--- src/rtl/ifetch_unit.sv ---
// ifetch_unit: issues instruction-memory fetches for PC_F and buffers returned words in a show-ahead FIFO.
// Define IFETCH_PERF_EN to add the perf_stall_cnt / perf_flush_cnt counter outputs.
module ifetch_unit #(
   parameter int          FIFO_DEPTH = 2,
   parameter logic [31:0] RESET_PC   = 32'h0
) (
   input  logic        clk,
   input  logic        rst_n,
   input  logic [31:0] PC_F,
   input  logic        PC_src,
   output logic        stall_F,
   output logic        imem_req,
   output logic [31:0] imem_addr,
   input  logic        imem_gnt,
   input  logic        imem_rvalid,
   input  logic [31:0] imem_rdata,
   output logic        instr_valid,
   output logic [31:0] instr_D,
   output logic [31:0] instr_pc_D,
   input  logic        instr_ready
`ifdef IFETCH_PERF_EN
   ,
   output logic [31:0] perf_stall_cnt,
   output logic [31:0] perf_flush_cnt
`endif
);
   localparam int PW = $clog2(FIFO_DEPTH);
   localparam int CW = PW + 1;
   typedef enum logic [1:0] {IDLE, WAIT, DROP} state_t;
   state_t          state_q, state_d;
   logic [31:0]     pc_tag_q, pc_tag_d;
   logic [31:0]     dat_q [FIFO_DEPTH];
   logic [31:0]     pcm_q [FIFO_DEPTH];
   logic [PW-1:0]   wr_q, rd_q;
   logic [CW-1:0]   cnt_q;
   logic [31:0]     dat_hold_q, pc_hold_q;
   logic [CW:0]     lvl;
   logic            push, pop, hs;
   always_comb begin
      push        = (state_q == WAIT) & imem_rvalid & !PC_src;
      instr_valid = cnt_q != '0;
      pop         = instr_valid & instr_ready & !PC_src;
      lvl         = {1'b0, cnt_q} + (CW+1)'(push) - (CW+1)'(pop);
      // rst_n gate keeps the request quiet while reset is held
      imem_req    = rst_n & !PC_src & ((state_q == IDLE) | ((state_q == WAIT) & imem_rvalid))
                    & (lvl < (CW+1)'(FIFO_DEPTH));
      hs          = imem_req & imem_gnt;
      stall_F     = !PC_src & !hs;
      imem_addr   = PC_F;
      instr_D     = instr_valid ? dat_q[rd_q] : dat_hold_q;
      instr_pc_D  = instr_valid ? pcm_q[rd_q] : pc_hold_q;
      pc_tag_d    = hs ? PC_F : pc_tag_q;
      state_d     = state_q;
      unique case (state_q)
         IDLE:    state_d = hs ? WAIT : IDLE;
         WAIT:    state_d = PC_src ? (imem_rvalid ? IDLE : DROP)
                                   : (imem_rvalid ? (hs ? WAIT : IDLE) : WAIT);
         DROP:    state_d = imem_rvalid ? IDLE : DROP;
         default: state_d = IDLE;
      endcase
   end
   always_ff @(posedge clk or negedge rst_n) begin
      if (!rst_n) begin
         state_q    <= IDLE;
         pc_tag_q   <= RESET_PC;
         wr_q       <= '0;
         rd_q       <= '0;
         cnt_q      <= '0;
         dat_hold_q <= '0;
         pc_hold_q  <= '0;
         for (int i = 0; i < FIFO_DEPTH; i++) begin
            dat_q[i] <= '0;
            pcm_q[i] <= '0;
         end
      end else begin
         state_q    <= state_d;
         pc_tag_q   <= pc_tag_d;
         dat_hold_q <= instr_D;
         pc_hold_q  <= instr_pc_D;
         if (PC_src) begin
            wr_q  <= '0;
            rd_q  <= '0;
            cnt_q <= '0;
         end else begin
            if (push) begin
               dat_q[wr_q] <= imem_rdata;
               pcm_q[wr_q] <= pc_tag_q;
               wr_q        <= wr_q + 1'b1;
            end
            if (pop) rd_q <= rd_q + 1'b1;
            cnt_q <= lvl[CW-1:0];
         end
      end
   end
`ifdef IFETCH_PERF_EN
   logic [31:0] perf_stall_q, perf_flush_q;
   always_ff @(posedge clk or negedge rst_n) begin
      if (!rst_n) begin
         perf_stall_q <= '0;
         perf_flush_q <= '0;
      end else begin
         perf_stall_q <= perf_stall_q + {31'b0, stall_F};
         perf_flush_q <= perf_flush_q + {31'b0, PC_src};
      end
   end
   assign perf_stall_cnt = perf_stall_q;
   assign perf_flush_cnt = perf_flush_q;
`endif
endmodule

--- config.mk ---
export PLATFORM = ihp-sg13g2
export DESIGN_NAME = ifetch_unit
export DESIGN_NICKNAME = d
export VERILOG_FILES = /design/src/rtl/ifetch_unit.sv
export SDC_FILE = /design/constraint.sdc
export NUM_CORES = 1
export LEC_CHECK = 0
export ABC_AREA = 1
export BUFFER_PORTS_ARGS = -buffer_cell sg13g2_buf_2
export CAP_MARGIN = 30
export CORE_MARGIN = 20
export CORE_UTILIZATION = 35
export CTS_BUF_LIST = sg13g2_buf_8
export DETAILED_ROUTE_END_ITERATION = 10
export PLACE_DENSITY = 0.57
export SYNTH_ARGS = -nofsm -noshare
export SYNTH_HDL_FRONTEND = slang
export SYNTH_SLANG_ARGS = --single-unit
--- constraint.sdc ---
create_clock -name clk -period 2.19 [get_ports clk]
set_input_delay 0.5475 -clock clk [delete_from_list [all_inputs] [get_ports clk]]
set_output_delay 0.5475 -clock clk [all_outputs]
set_load 0.02 [all_outputs]
# Word-level counts from Yosys, hierarchy flattened
# Index checks and enable logic that the tools add are counted.
# totals
mem_count,0
register_bits,230
inputBits,70
romBits,0
latchBits,0
mem_bits_rw,0
word_cells,64
# op_classes
eq_ne,2
reduce_logical,8
muxes,22
div_mod_pow,0
n_lt_le_gt_ge,4
n_mul,0
n_addsub,4
bitwise_logic,13
shift,0
# ops
cell,count
32-bit 2-to-1 mux,9
64-bit bitwise mux,2
32-bit demux with 1-bit select,1
1-bit AND,9
1-bit 2-to-1 mux,6
2-bit 2-to-1 mux,3
2-bit one-hot mux with 3 select lines,1
2-bit nonzero test,3
2-bit >= comparator (second input constant),2
1-bit NOT with 2-bit output,2
2-bit by 1-bit adder with 3-bit output,1
3-bit by 2-bit < comparator with 1-bit output (second input constant),1
3-bit by 1-bit subtractor with 3-bit output,1
1-bit adder (second input constant),2
2-bit by 1-bit == test with 1-bit output (second input constant),1
2-bit == test (second input constant),1
1-bit logical NOT,2
2-bit logical NOT,1
2-bit by 1-bit < comparator with 1-bit output (second input constant),1
2-bit AND reduction,1
1-bit logical AND,1
1-bit NOT,1
1-bit bitwise OR,1

# Depth between registers and ports, before layout
# Gate-level depths: netlist (run 1).
# depth
ltp_word,12
depth_mapped,14
ltp_nobuf,11

# Worst setup path after synthesis (run 1)
# No wires, ideal clock.
# synth_path
kind,input to output
from,input port PC_src
to,output port stall_F
setup_slack_ns,0.120
required_time_ns,1.642
path_stages,11
t_arrival_ns,1.523
n_path_buf,4
cell_sequence,buf_4 -> inv_2 -> nand3_1 -> xnor2_1 -> nand2_1 -> nand2_2 -> buf_8 -> nand3_1 -> buf_8 -> buf_16 -> and2_1
# synth_between
elab_chain_len,9
elab_cells_between_ends,12
# synth_lines
element,line_no,text
start: declaration,10,"input logic PC_src,"
1-bit logical NOT (*),n/a,
1-bit AND,40,push = (state_q == WAIT) & imem_rvalid & !PC_src;
2-bit by 1-bit adder with 3-bit output,43,"lvl = {1'b0, cnt_q} + (CW+1)'(push) - (CW+1)'(pop);"
3-bit by 1-bit subtractor with 3-bit output,43,
3-bit by 2-bit < comparator with 1-bit output,46,& (lvl < (CW+1)'(FIFO_DEPTH));
1-bit AND,46,
1-bit AND,47,hs = imem_req & imem_gnt;
1-bit logical NOT,48,stall_F = !PC_src & !hs;
1-bit AND (*),48,
end: declaration,11,"output logic stall_F,"
# Mark *: on every way between the ends. The rest lies on a longest branch, timed or not.

# Worst setup path in the final report (run 1)
# layout_path
from,input port imem_rvalid
to,output port stall_F
# layout_between
elab_chain_len,9
elab_cells_between_ends,11
# layout_lines
element,line_no,text
start: declaration,15,"input logic imem_rvalid,"
1-bit AND (*),"40, 45",
1-bit AND,40,
2-bit by 1-bit adder with 3-bit output,43,
3-bit by 1-bit subtractor with 3-bit output,43,
3-bit by 2-bit < comparator with 1-bit output,46,
1-bit AND (*),46,
1-bit AND (*),47,
1-bit logical NOT (*),48,
1-bit AND (*),48,
# Marked as above.

==> results of run 1 <==
## placed cells by master, fill, tap and decap left out, types with 5 or more instances in the layout
| cell | count |
|---|---|
| dfrbpq_1 | 230 |
| nand2_1 | 207 |
| a21oi_1 | 67 |
| buf_8 | 46 |
| buf_1 | 131 |
| inv_1 | 136 |
| nand4_1 | 33 |
| nand3_1 | 5 |
| o21ai_1 | 131 |
| buf_2 | 184 |
| a22oi_1 | 64 |
| nand2_2 | 59 |
| buf_4 | 6 |
## logic make-up after synthesis
logic type                after synthesis  synth area share
buffers and inverters                 244            0.0931
DFF                                   230             0.621
AOI/OAI and AO/OA                     263             0.138
and+or+nand+nor                       317             0.147
xor gates and xnor gates                1          0.000800
## layout make-up
class	instances	share of cell area
Sequential cell	230	0.536
Clock inverter	1	0.000345
Inverter	138	0.0361
Clock buffer	41	0.0460
Multi-Input combinational cell	581	0.247
Timing Repair Buffer	326	0.134
## sequential cells by signal (all words and copies together), names as in the netlist
signal,count
cnt_q,2
state_q,2
wr_q,1
pc_tag_q,32
dat_q,64
rd_q,1
dat_hold_q,32
pc_hold_q,32
pcm_q,64
## worst register-to-register path, delay by kind of cell (launching register included)
family / cells / stage delay (ps)
simple gates: 8 / 820
buf+inv: 4 / 570
flops: 1 / 220
## worst paths after layout
check,endpoint,cells past startpoint,slack (ps),startpoint
max in group asynchronous,dat_q[6]$_DFFE_PN0P_,5,690,rst_n
worst min register to register,pcm_q[61]$_DFFE_PN0P_,2,290,pcm_q[61]$_DFFE_PN0P_
worst max-delay path,stall_F,10,110,imem_rvalid
worst min-delay path,pcm_q[61]$_DFFE_PN0P_,2,290,pcm_q[61]$_DFFE_PN0P_
min in group asynchronous,pc_hold_q[17]$_DFF_PN0_,1,570,rst_n
worst max register to register,pc_tag_q[9]$_DFFE_PN0P_,12,450,state_q[1]$_DFF_PN0_
## power groups by stage
stage	combinational [µW]	clock, µW	sequential, µW
floorplan	1340	0	7570
global placement	2240	0	7650
detailed placement	2270	0	7660
CTS	2270	2480	7610
global route	2480	2630	7670
finish	2200	2430	7600
## synthesized netlist by cell type (all sizes together), types with 2 or more instances
master,instances
a21oi,68
a22oi,64
and2,2
buf,106
dfrbpq,230
inv,138
nand2,266
nand3,5
nand4,33
nor2,6
nor3,3
o21ai,131
## metal layers
metal / routed length [µm] / part of all wire / vias to the layer above / global-route usage
Metal5: 0 / 0 / - / 0
Metal4: 317 / 0.0090 / 0 / 0
Metal2: 18500 / 0.52 / 3480 / 0.153
Metal1: - / - / 4110 / -
Metal3: 16600 / 0.47 / 53 / 0.109
## timing repair
action / CTS / global route
resized for setup: 0 / 5
endpoints found under the setup margin: 0 / 11
hold endpoints to repair: 0 / 0
## stage by stage
| stage | hold WS, ps | cells | cell area, µm² | utilization |
|---|---|---|---|---|
| 2_1_floorplan | 265 | 1055 | 18100 | - |
| 3_3_place_gp | 277 | 1275 | 20000 | 0.395 |
| 3_5_place_dp | 280 | 1275 | 20000 | 0.395 |
| 4_1_cts | 290 | 1317 | 21000 | 0.414 |
| 5_1_grt | 296 | 1317 | 21000 | 0.414 |
| 6_report | 286 | 1317 | 21000 | 0.414 |
==> out/metrics.yaml, run 1 <==
setup_path:
  critPathTopFamily: "simple AND/OR/NAND/NOR gates"
  crit_required_ps: 1640
  critPathLaunchType: "input port"
  crit_fanout: 4
  crit_top_cell: "nand3_1"
  cp-end-kind: "output pin"
  cp_cell_sequence: "buf_2 -> nand3_1 -> nand3_1 -> nand2_1 -> nand2_1 -> nand2_2 -> nand2_2 -> nand3_1 -> and2_1 -> buf_2"
  path_buf_inv: 2
  crit_path_top_delay_cell: "nand3_1"
  cp.arrival_ps: 1530
  slowest_delay_ps: 180
  critical_path_class: "in -> out"
sta:
  rsz0062_at_grt: "no"
  tightest_slew_ps: 253
  relSlewSlack: 0.899
  final-max-slew-violation-count: 0
  tns_ps: 0
  period_minus_slack_ps: 2080
  setup_viol: 0
  hold_viol_final: 0
  fmax_ghz: 0.481
  fin_skew_ps: 5.91
  drv_fanout: 0
  setup_ws_ps: 111
  final.period_utilization: 0.949
power:
  p_per_area_nw_per_um2: 582
  clkPwrFrac: 0.199
  ir_worst_vdd_v: 0.0200
  combPwrFrac: 0.180
  sw_frac_of_total: 0.220
  p_seq_frac: 0.621
  switching_power_uw: 2690
  p_int_uw: 9540
  power_uw: 12200
  p_leak_uw: 1.95
synthesis:
  syn_nets: 1125
  ys_types: 24
  postSynthAreaPerCell_um2: 17.2
  ys_ff_latch: 230
  synth_top_cell_by_area: "dfrbpq_1"
  synth-main-ff-cell: "dfrbpq_1"
  netlist_instances: 1055
  synth_top_area_frac: 0.621
  ys_seq_area_frac: 0.621
  syn_area_um2: 18100
  synth_area_leaders: "dfrbpq_1 (62%), nand2_1 (8.3%), o21ai_1 (6.6%)"
  yosysWarnings: 1
global_routing:
  grt_usage: 0.0643
  grt_pass1_wl_um: 55100
  antenna_found_initial: 0
  grt_pass1_vias: 8330
  grt.overflow.total: 0
  grt_start_max_net_pins: 9
clock_tree:
  cts_hold_buffers: 0
  ctsLongestPathBuffers: 3
  postCtsSetupBuffers: 0
  htreeDepth: 3
  clk_latency_ps: 270
  path_clk_slew_ps: 30
  cts-root-buf: "buf_8"
  cts_tree: "done"
  numCtsBuffers: 38
  cts.sinks: 230
final_layout:
  multiInputGateArea_um2: 5190
  drive_above_1_share: 0.229
  areaGrowthSynthToFinish_pct: 15.8
  n_fill_cell: 3161
  n_antenna_cell: 0
  num-nets-final: 1385
  seqCellArea_um2: 11300
drt:
  drt-initial-drc-count: 232
  vias_per_cell: 5.80
  firstDrtPassIters: 4
  wirelength_um: 35400
  detail_route.wl_per_cell_um: 26.9
  drc_errors: 0
  final_antenna_net_count: 0
  vias: 7643
run:
  maxCapViolCount: 0
floorplan:
  ios: 169
  rows: 59
  die_w_um: 268
  die_h_um: 268
  taps: 0
  initial_utilization: 0.358
  placeableCoreArea_um2: 50700
  dieArea_um2: 71700
placement:
  dp_hpwl_um: 27500
  gp_congestion: 0.524
  port_buffers: 168
  pre_cts_slack_ps: 83.7
outcome:
  status: "complete, no violations"
hold_path:
  worstHoldPathType: "reg -> reg"
Note: power is estimated with default switching activity, not from simulation.
==> run 2, diff against run 1 <==
--- a/config.mk
+++ b/config.mk
@@ -10,7 +10,7 @@
 export CAP_MARGIN = 30
 export CORE_MARGIN = 20
 export CORE_UTILIZATION = 35
-export CTS_BUF_LIST = sg13g2_buf_8
+export CTS_BUF_LIST = sg13g2_buf_2
 export DETAILED_ROUTE_END_ITERATION = 10
 export PLACE_DENSITY = 0.57
 export SYNTH_ARGS = -nofsm -noshare
==> run 2 against run 1 <==
  * Wire length is 3.0% higher
  * Sequential power hardly changed
  * First-iteration DRC count is 10% higher
  * Fmax is 3.1% lower
  * Critical path depth stayed put
  * Clock skew is 33 ps higher
  * Global-route usage is 0.12 points higher
==> out/metrics.yaml, run 2 (synthesis results as in run 1) <==
power:
  p_per_area_nw_per_um2: 536
  ir_worst_vdd_v: 0.0197
  p_leak_uw: 1.92
floorplan:
  taps: 0
  dieArea_um2: 71700
  rows: 59
  placeableCoreArea_um2: 50700
  die_w_um: 268
  initial_utilization: 0.358
  ios: 169
  die_h_um: 268
clock_tree:
  cts_tree: "done"
  ctsLongestPathBuffers: 3
  cts_hold_buffers: 0
  cts-root-buf: "buf_2"
  path_clk_slew_ps: 70
  numCtsBuffers: 65
  htreeDepth: 3
  cts.sinks: 230
  clk_latency_ps: 460
sta:
  final-max-slew-violation-count: 0
  tightest_slew_ps: 262
  hold_viol_final: 0
  drv_fanout: 0
  holdWs_ps: 240
  setup_viol: 0
  fmax_ghz: 0.466
  relSlewSlack: 0.895
  fin_skew_ps: 39.3
  setup_ws_ps: 44.3
  rsz0062_at_grt: "yes"
  period_minus_slack_ps: 2150
  final.period_utilization: 0.980
final_layout:
  most-common-layout-cells: "buf_2 (243), dfrbpq_1 (225), nand2_1 (206)"
  reg_top3: "dat_q (64), pcm_q (64)"
  num-nets-final: 1434
  areaGrowthSynthToFinish_pct: 18.7
  n_fill_cell: 3151
  layout_commonest_cell: "buf_2"
  instances_no_fill: 1395
  drive_above_1_share: 0.262
  n_antenna_cell: 0
  multiInputGateArea_um2: 5200
  seqCellArea_um2: 11300
global_routing:
  grt_busiest_layer: "Metal2"
  grt_use_metal4: 0
  grt_usage: 0.0655
  antenna_found_initial: 0
  grt_pass1_vias: 8506
  grt.overflow.total: 0
  grt_pass1_wl_um: 56200
  use_metal3: 0.111
  grt_start_max_net_pins: 9
  use_metal2: 0.156
placement:
  port_buffers: 168
  pre_cts_slack_ps: 83.7
  dpl.cell_count: 1275
  gp_congestion: 0.524
  dp_hpwl_um: 27500
drt:
  wirelength_um: 36400
  vias_per_cell: 5.64
  detail_route.wl_per_cell_um: 26.1
  final_antenna_net_count: 0
  drc_errors: 0
  vias: 7864
  drt-initial-drc-count: 256
  firstDrtPassIters: 4
setup_path:
  critical_path_class: "reg -> out"
  crit_top_cell: "nand3_1"
  critPathLaunchType: "register"
  cp.arrival_ps: 1600
  crit_fanout: 4
  cp_cell_sequence: "inv_4 -> nand3_1 -> buf_4 -> nand3_1 -> a21oi_2 -> nand2_1 -> nand2_2 -> nand3_1 -> and2_1 -> buf_8"
  slowest_delay_ps: 220
  crit_required_ps: 1640
  crit_path_top_delay_cell: "dfrbpq_2"
  cp-end-kind: "output pin"
outcome:
  status: "complete, no violations"
run:
  maxCapViolCount: 0
hold_path:
  worstHoldPathType: "in -> reg"
run 2: path summary, 6_finish.rpt:
| kind | from | to | slack, ps | cells after the start |
|---|---|---|---|---|
| setup / recovery | state_q[1]$_DFF_PN0_ | stall_F | 40 | 10 |
| hold / removal | imem_rvalid | state_q[0]$_DFF_PN0_ | 240 | 2 |
| setup reg to reg | state_q[1]$_DFF_PN0_ | pc_tag_q[9]$_DFFE_PN0P_ | 450 | 12 |
| hold reg to reg | pcm_q[61]$_DFFE_PN0P_ | pcm_q[61]$_DFFE_PN0P_ | 290 | 2 |
| max in group asynchronous | rst_n | dat_q[6]$_DFFE_PN0P_ | 860 | 5 |
| min in group asynchronous | rst_n | pc_tag_q[2]$_DFFE_PN0P_ | 380 | 1 |
run 2: layout make-up:
cell class	count	area share
repair buffers	348	0.163
inverters	138	0.0355
clock inverters	33	0.00918
multi-input cells	581	0.241
clock buffers	65	0.0274
flip-flops and latches	230	0.524
run 2: routing by layer:
metal | vias up | wire length [µm]
Metal1 | 4216 | -
Metal2 | 3583 | 19300
Metal3 | 65 | 16700
Metal4 | 0 | 357
Metal5 | - | 0
run 2: where the power goes:
| part | total, µW | internal [µW] | switching (µW) |
|---|---|---|---|
| sequential | 7570 | 7270 | 300 |
| combinational | 2310 | 933 | 1380 |
| clock | 1680 | 633 | 1040 |
| total | 11600 | 8830 | 2720 |
run 2: per-stage QoR:
stage | cell area, µm² | utilization | total power [µW] | TNS [ps]
6_report | 21500 | 0.424 | 11600 | 0
5_1_grt | 21500 | 0.424 | 12100 | -255
4_1_cts | 20900 | 0.413 | 11600 | 0
3_5_place_dp | 20000 | 0.395 | 9920 | 0
3_3_place_gp | 20000 | 0.395 | 9890 | 0
2_1_floorplan | 18100 | - | 8920 | 0
run 2: timing repair:
| item | in CTS | in global routing |
|---|---|---|
| pin swaps | 4 | 15 |
| cloned | 0 | 0 |
| setup endpoints to repair | 55 | 55 |
| setup buffers | 5 | 17 |
| resized for setup | 18 | 60 |
run 2: worst max-delay path, delay by kind of cell, from the launching register on:
| family | cells | cell delay [ps] |
|---|---|---|
| AO/OA/AOI/OAI | 1 | 140 |
| AND/OR/NAND/NOR | 6 | 590 |
| buffers and inverters | 3 | 210 |
| flip-flops | 1 | 220 |
==> run 3, diff against run 2 <==
--- a/config.mk
+++ b/config.mk
@@ -6,13 +6,13 @@
 export NUM_CORES = 1
 export LEC_CHECK = 0
 export ABC_AREA = 1
-export BUFFER_PORTS_ARGS = -buffer_cell sg13g2_buf_2
 export CAP_MARGIN = 30
 export CORE_MARGIN = 20
 export CORE_UTILIZATION = 35
 export CTS_BUF_LIST = sg13g2_buf_2
 export DETAILED_ROUTE_END_ITERATION = 10
-export PLACE_DENSITY = 0.57
+export DONT_BUFFER_PORTS = 1
+export PLACE_DENSITY = 0.53
 export SYNTH_ARGS = -nofsm -noshare
 export SYNTH_HDL_FRONTEND = slang
 export SYNTH_SLANG_ARGS = --single-unit
==> run 3 against run 2 <==
  * The flow now finishes with violations (max-fanout violations)
  * Combinational power decreased by 25%
  * Cell count shrank 15%
  * Sequential share of layout area grew 6.1 points
  * First-iteration DRC count is 7.4% lower
  * Die area stayed put
  * Final area decreased by 10%
  * Critical endpoint unchanged
  * Highest routed layer unchanged
==> out/metrics.yaml, run 3 (synthesis results as in run 1) <==
outcome:
  status: "complete, but fails checks"
  failed_checks: "max-fanout violations"
sta:
  relSlewSlack: 0.854
  rsz0062_at_grt: "yes"
  final.period_utilization: 0.948
  drv_fanout: 1
  tightest_slew_ps: 365
  fin_skew_ps: 24.4
  fmax_ghz: 0.481
  setup_viol: 0
  period_minus_slack_ps: 2080
  hold_viol_final: 0
  final-max-slew-violation-count: 0
setup_path:
  cp.arrival_ps: 1530
  critical_path_class: "reg -> out"
  critPathLaunchType: "register"
  crit_fanout: 5
  cp-end-kind: "output pin"
  crit_required_ps: 1640
drt:
  wirelength_um: 34000
  final_antenna_net_count: 0
  vias: 7069
  vias_per_cell: 5.97
  firstDrtPassIters: 4
  drc_errors: 0
  drt-initial-drc-count: 237
  detail_route.wl_per_cell_um: 28.7
power:
  switching_power_uw: 2540
  sw_frac_of_total: 0.229
  p_leak_uw: 2.04
  p_per_area_nw_per_um2: 577
  p_seq_frac: 0.680
  ir_worst_vdd_v: 0.00770
  power_uw: 11100
  p_int_uw: 8580
  combPwrFrac: 0.155
  clkPwrFrac: 0.165
hold_path:
  worstHoldPathType: "in -> reg"
clock_tree:
  cts_hold_buffers: 0
  path_clk_slew_ps: 50
  ctsLongestPathBuffers: 3
  htreeDepth: 4
  cts.sinks: 230
  clk_latency_ps: 470
  cts-root-buf: "buf_2"
  numCtsBuffers: 74
  cts_tree: "done"
global_routing:
  grt_start_max_net_pins: 232
  antenna_found_initial: 0
  grt.overflow.total: 0
  grt_usage: 0.0614
  grt_pass1_vias: 7618
  grt_pass1_wl_um: 51900
final_layout:
  drive_above_1_share: 0.175
  layout_commonest_cell: "dfrbpq_1"
  num-nets-final: 1231
  fin_area_um2: 19300
  n_antenna_cell: 0
  reg_top3: "dat_q (64), pcm_q (64)"
  areaGrowthSynthToFinish_pct: 6.27
  most-common-layout-cells: "dfrbpq_1 (225), nand2_1 (206), inv_1 (150)"
floorplan:
  ios: 169
  placeableCoreArea_um2: 50700
  initial_utilization: 0.358
  dieArea_um2: 71700
  rows: 59
  die_w_um: 268
  taps: 0
  die_h_um: 268
run:
  maxCapViolCount: 0
placement:
  gp_congestion: 0.507
  placed_area_um2: 18200
  port_buffers: 0
  dp_hpwl_um: 23800
## run 3: cell types whose count changed in the layout (fill, tap and decap cells not counted), sizes merged
| cell | previous run | this run |
|---|---|---|
| buf | 413 | 217 |
| inv | 171 | 157 |
## run 3: layout make-up
class | instances | area [µm²]
fillers | 3234 | 31500
flip-flops and latches | 230 | 11300
multi-input cells | 581 | 5190
repair buffers | 136 | 1210
inverters | 138 | 760
clock buffers | 81 | 735
clock inverters | 19 | 111
## run 3: metal layers
| metal | wire [µm] | track usage | share of wire | vias to the layer above |
|---|---|---|---|---|
| Metal4 | 372 | 0.0000597 | 0.011 | 0 |
| Metal5 | 0 | 0 | 0 | - |
| Metal1 | - | - | - | 3801 |
| Metal2 | 17400 | 0.141 | 0.51 | 3216 |
| Metal3 | 16300 | 0.108 | 0.48 | 52 |
## run 3: stage by stage
stage	setup TNS, ps	cells	utilization	setup WS [ps]	hold slack (ps)
floorplan	0	1055	-	120	265
global route	-76.2	1185	0.380	-73.2	33.2
CTS	0	1178	0.376	2.69	109
global placement	0	1074	0.358	270	277
finish	0	1185	0.380	113	146
detailed placement	0	1074	0.358	204	280
## run 3: final timing paths
| check | from | slack [ps] | endpoint | cells past startpoint |
|---|---|---|---|---|
| max reg2reg | cnt_q[1]$_DFF_PN0_ | 470 | pc_tag_q[11]$_DFFE_PN0P_ | 14 |
| max | cnt_q[1]$_DFF_PN0_ | 110 | stall_F | 10 |
| min | PC_src | 150 | cnt_q[1]$_DFF_PN0_ | 1 |
| max in group asynchronous | rst_n | 1810 | dat_hold_q[11]$_DFF_PN0_ | 0 |
| min reg2reg | pc_tag_q[14]$_DFFE_PN0P_ | 290 | pc_tag_q[14]$_DFFE_PN0P_ | 2 |
| min in group asynchronous | rst_n | 220 | pc_hold_q[12]$_DFF_PN0_ | 0 |
## run 3: power groups by stage
stage,registers (µW),logic [µW],clock network [µW]
finish,7560,1730,1830
global route,7640,1970,2080
CTS,7580,1770,1870
detailed placement,7660,1750,0
global placement,7650,1730,0
floorplan,7570,1340,0
## run 3: critical path, stage by stage (launching register included)
cell,delay (ps)
dfrbpq_2,200
nor2_2,50
buf_2,80
nor2b_2,70
nand3_1,110
buf_4,110
xnor2_1,90
nand2_2,70
nand2_2,60
nand3_1,100
and2_2,150
## run 3: what timing repair did
| item | in CTS | in global routing |
|---|---|---|
| resized for setup | 8 | 38 |
| cloned | 0 | 0 |
| pin swaps | 6 | 24 |
| endpoints found under the hold margin | 0 | 0 |
| setup endpoints to repair | 54 | 66 |
| setup buffers | 4 | 8 |
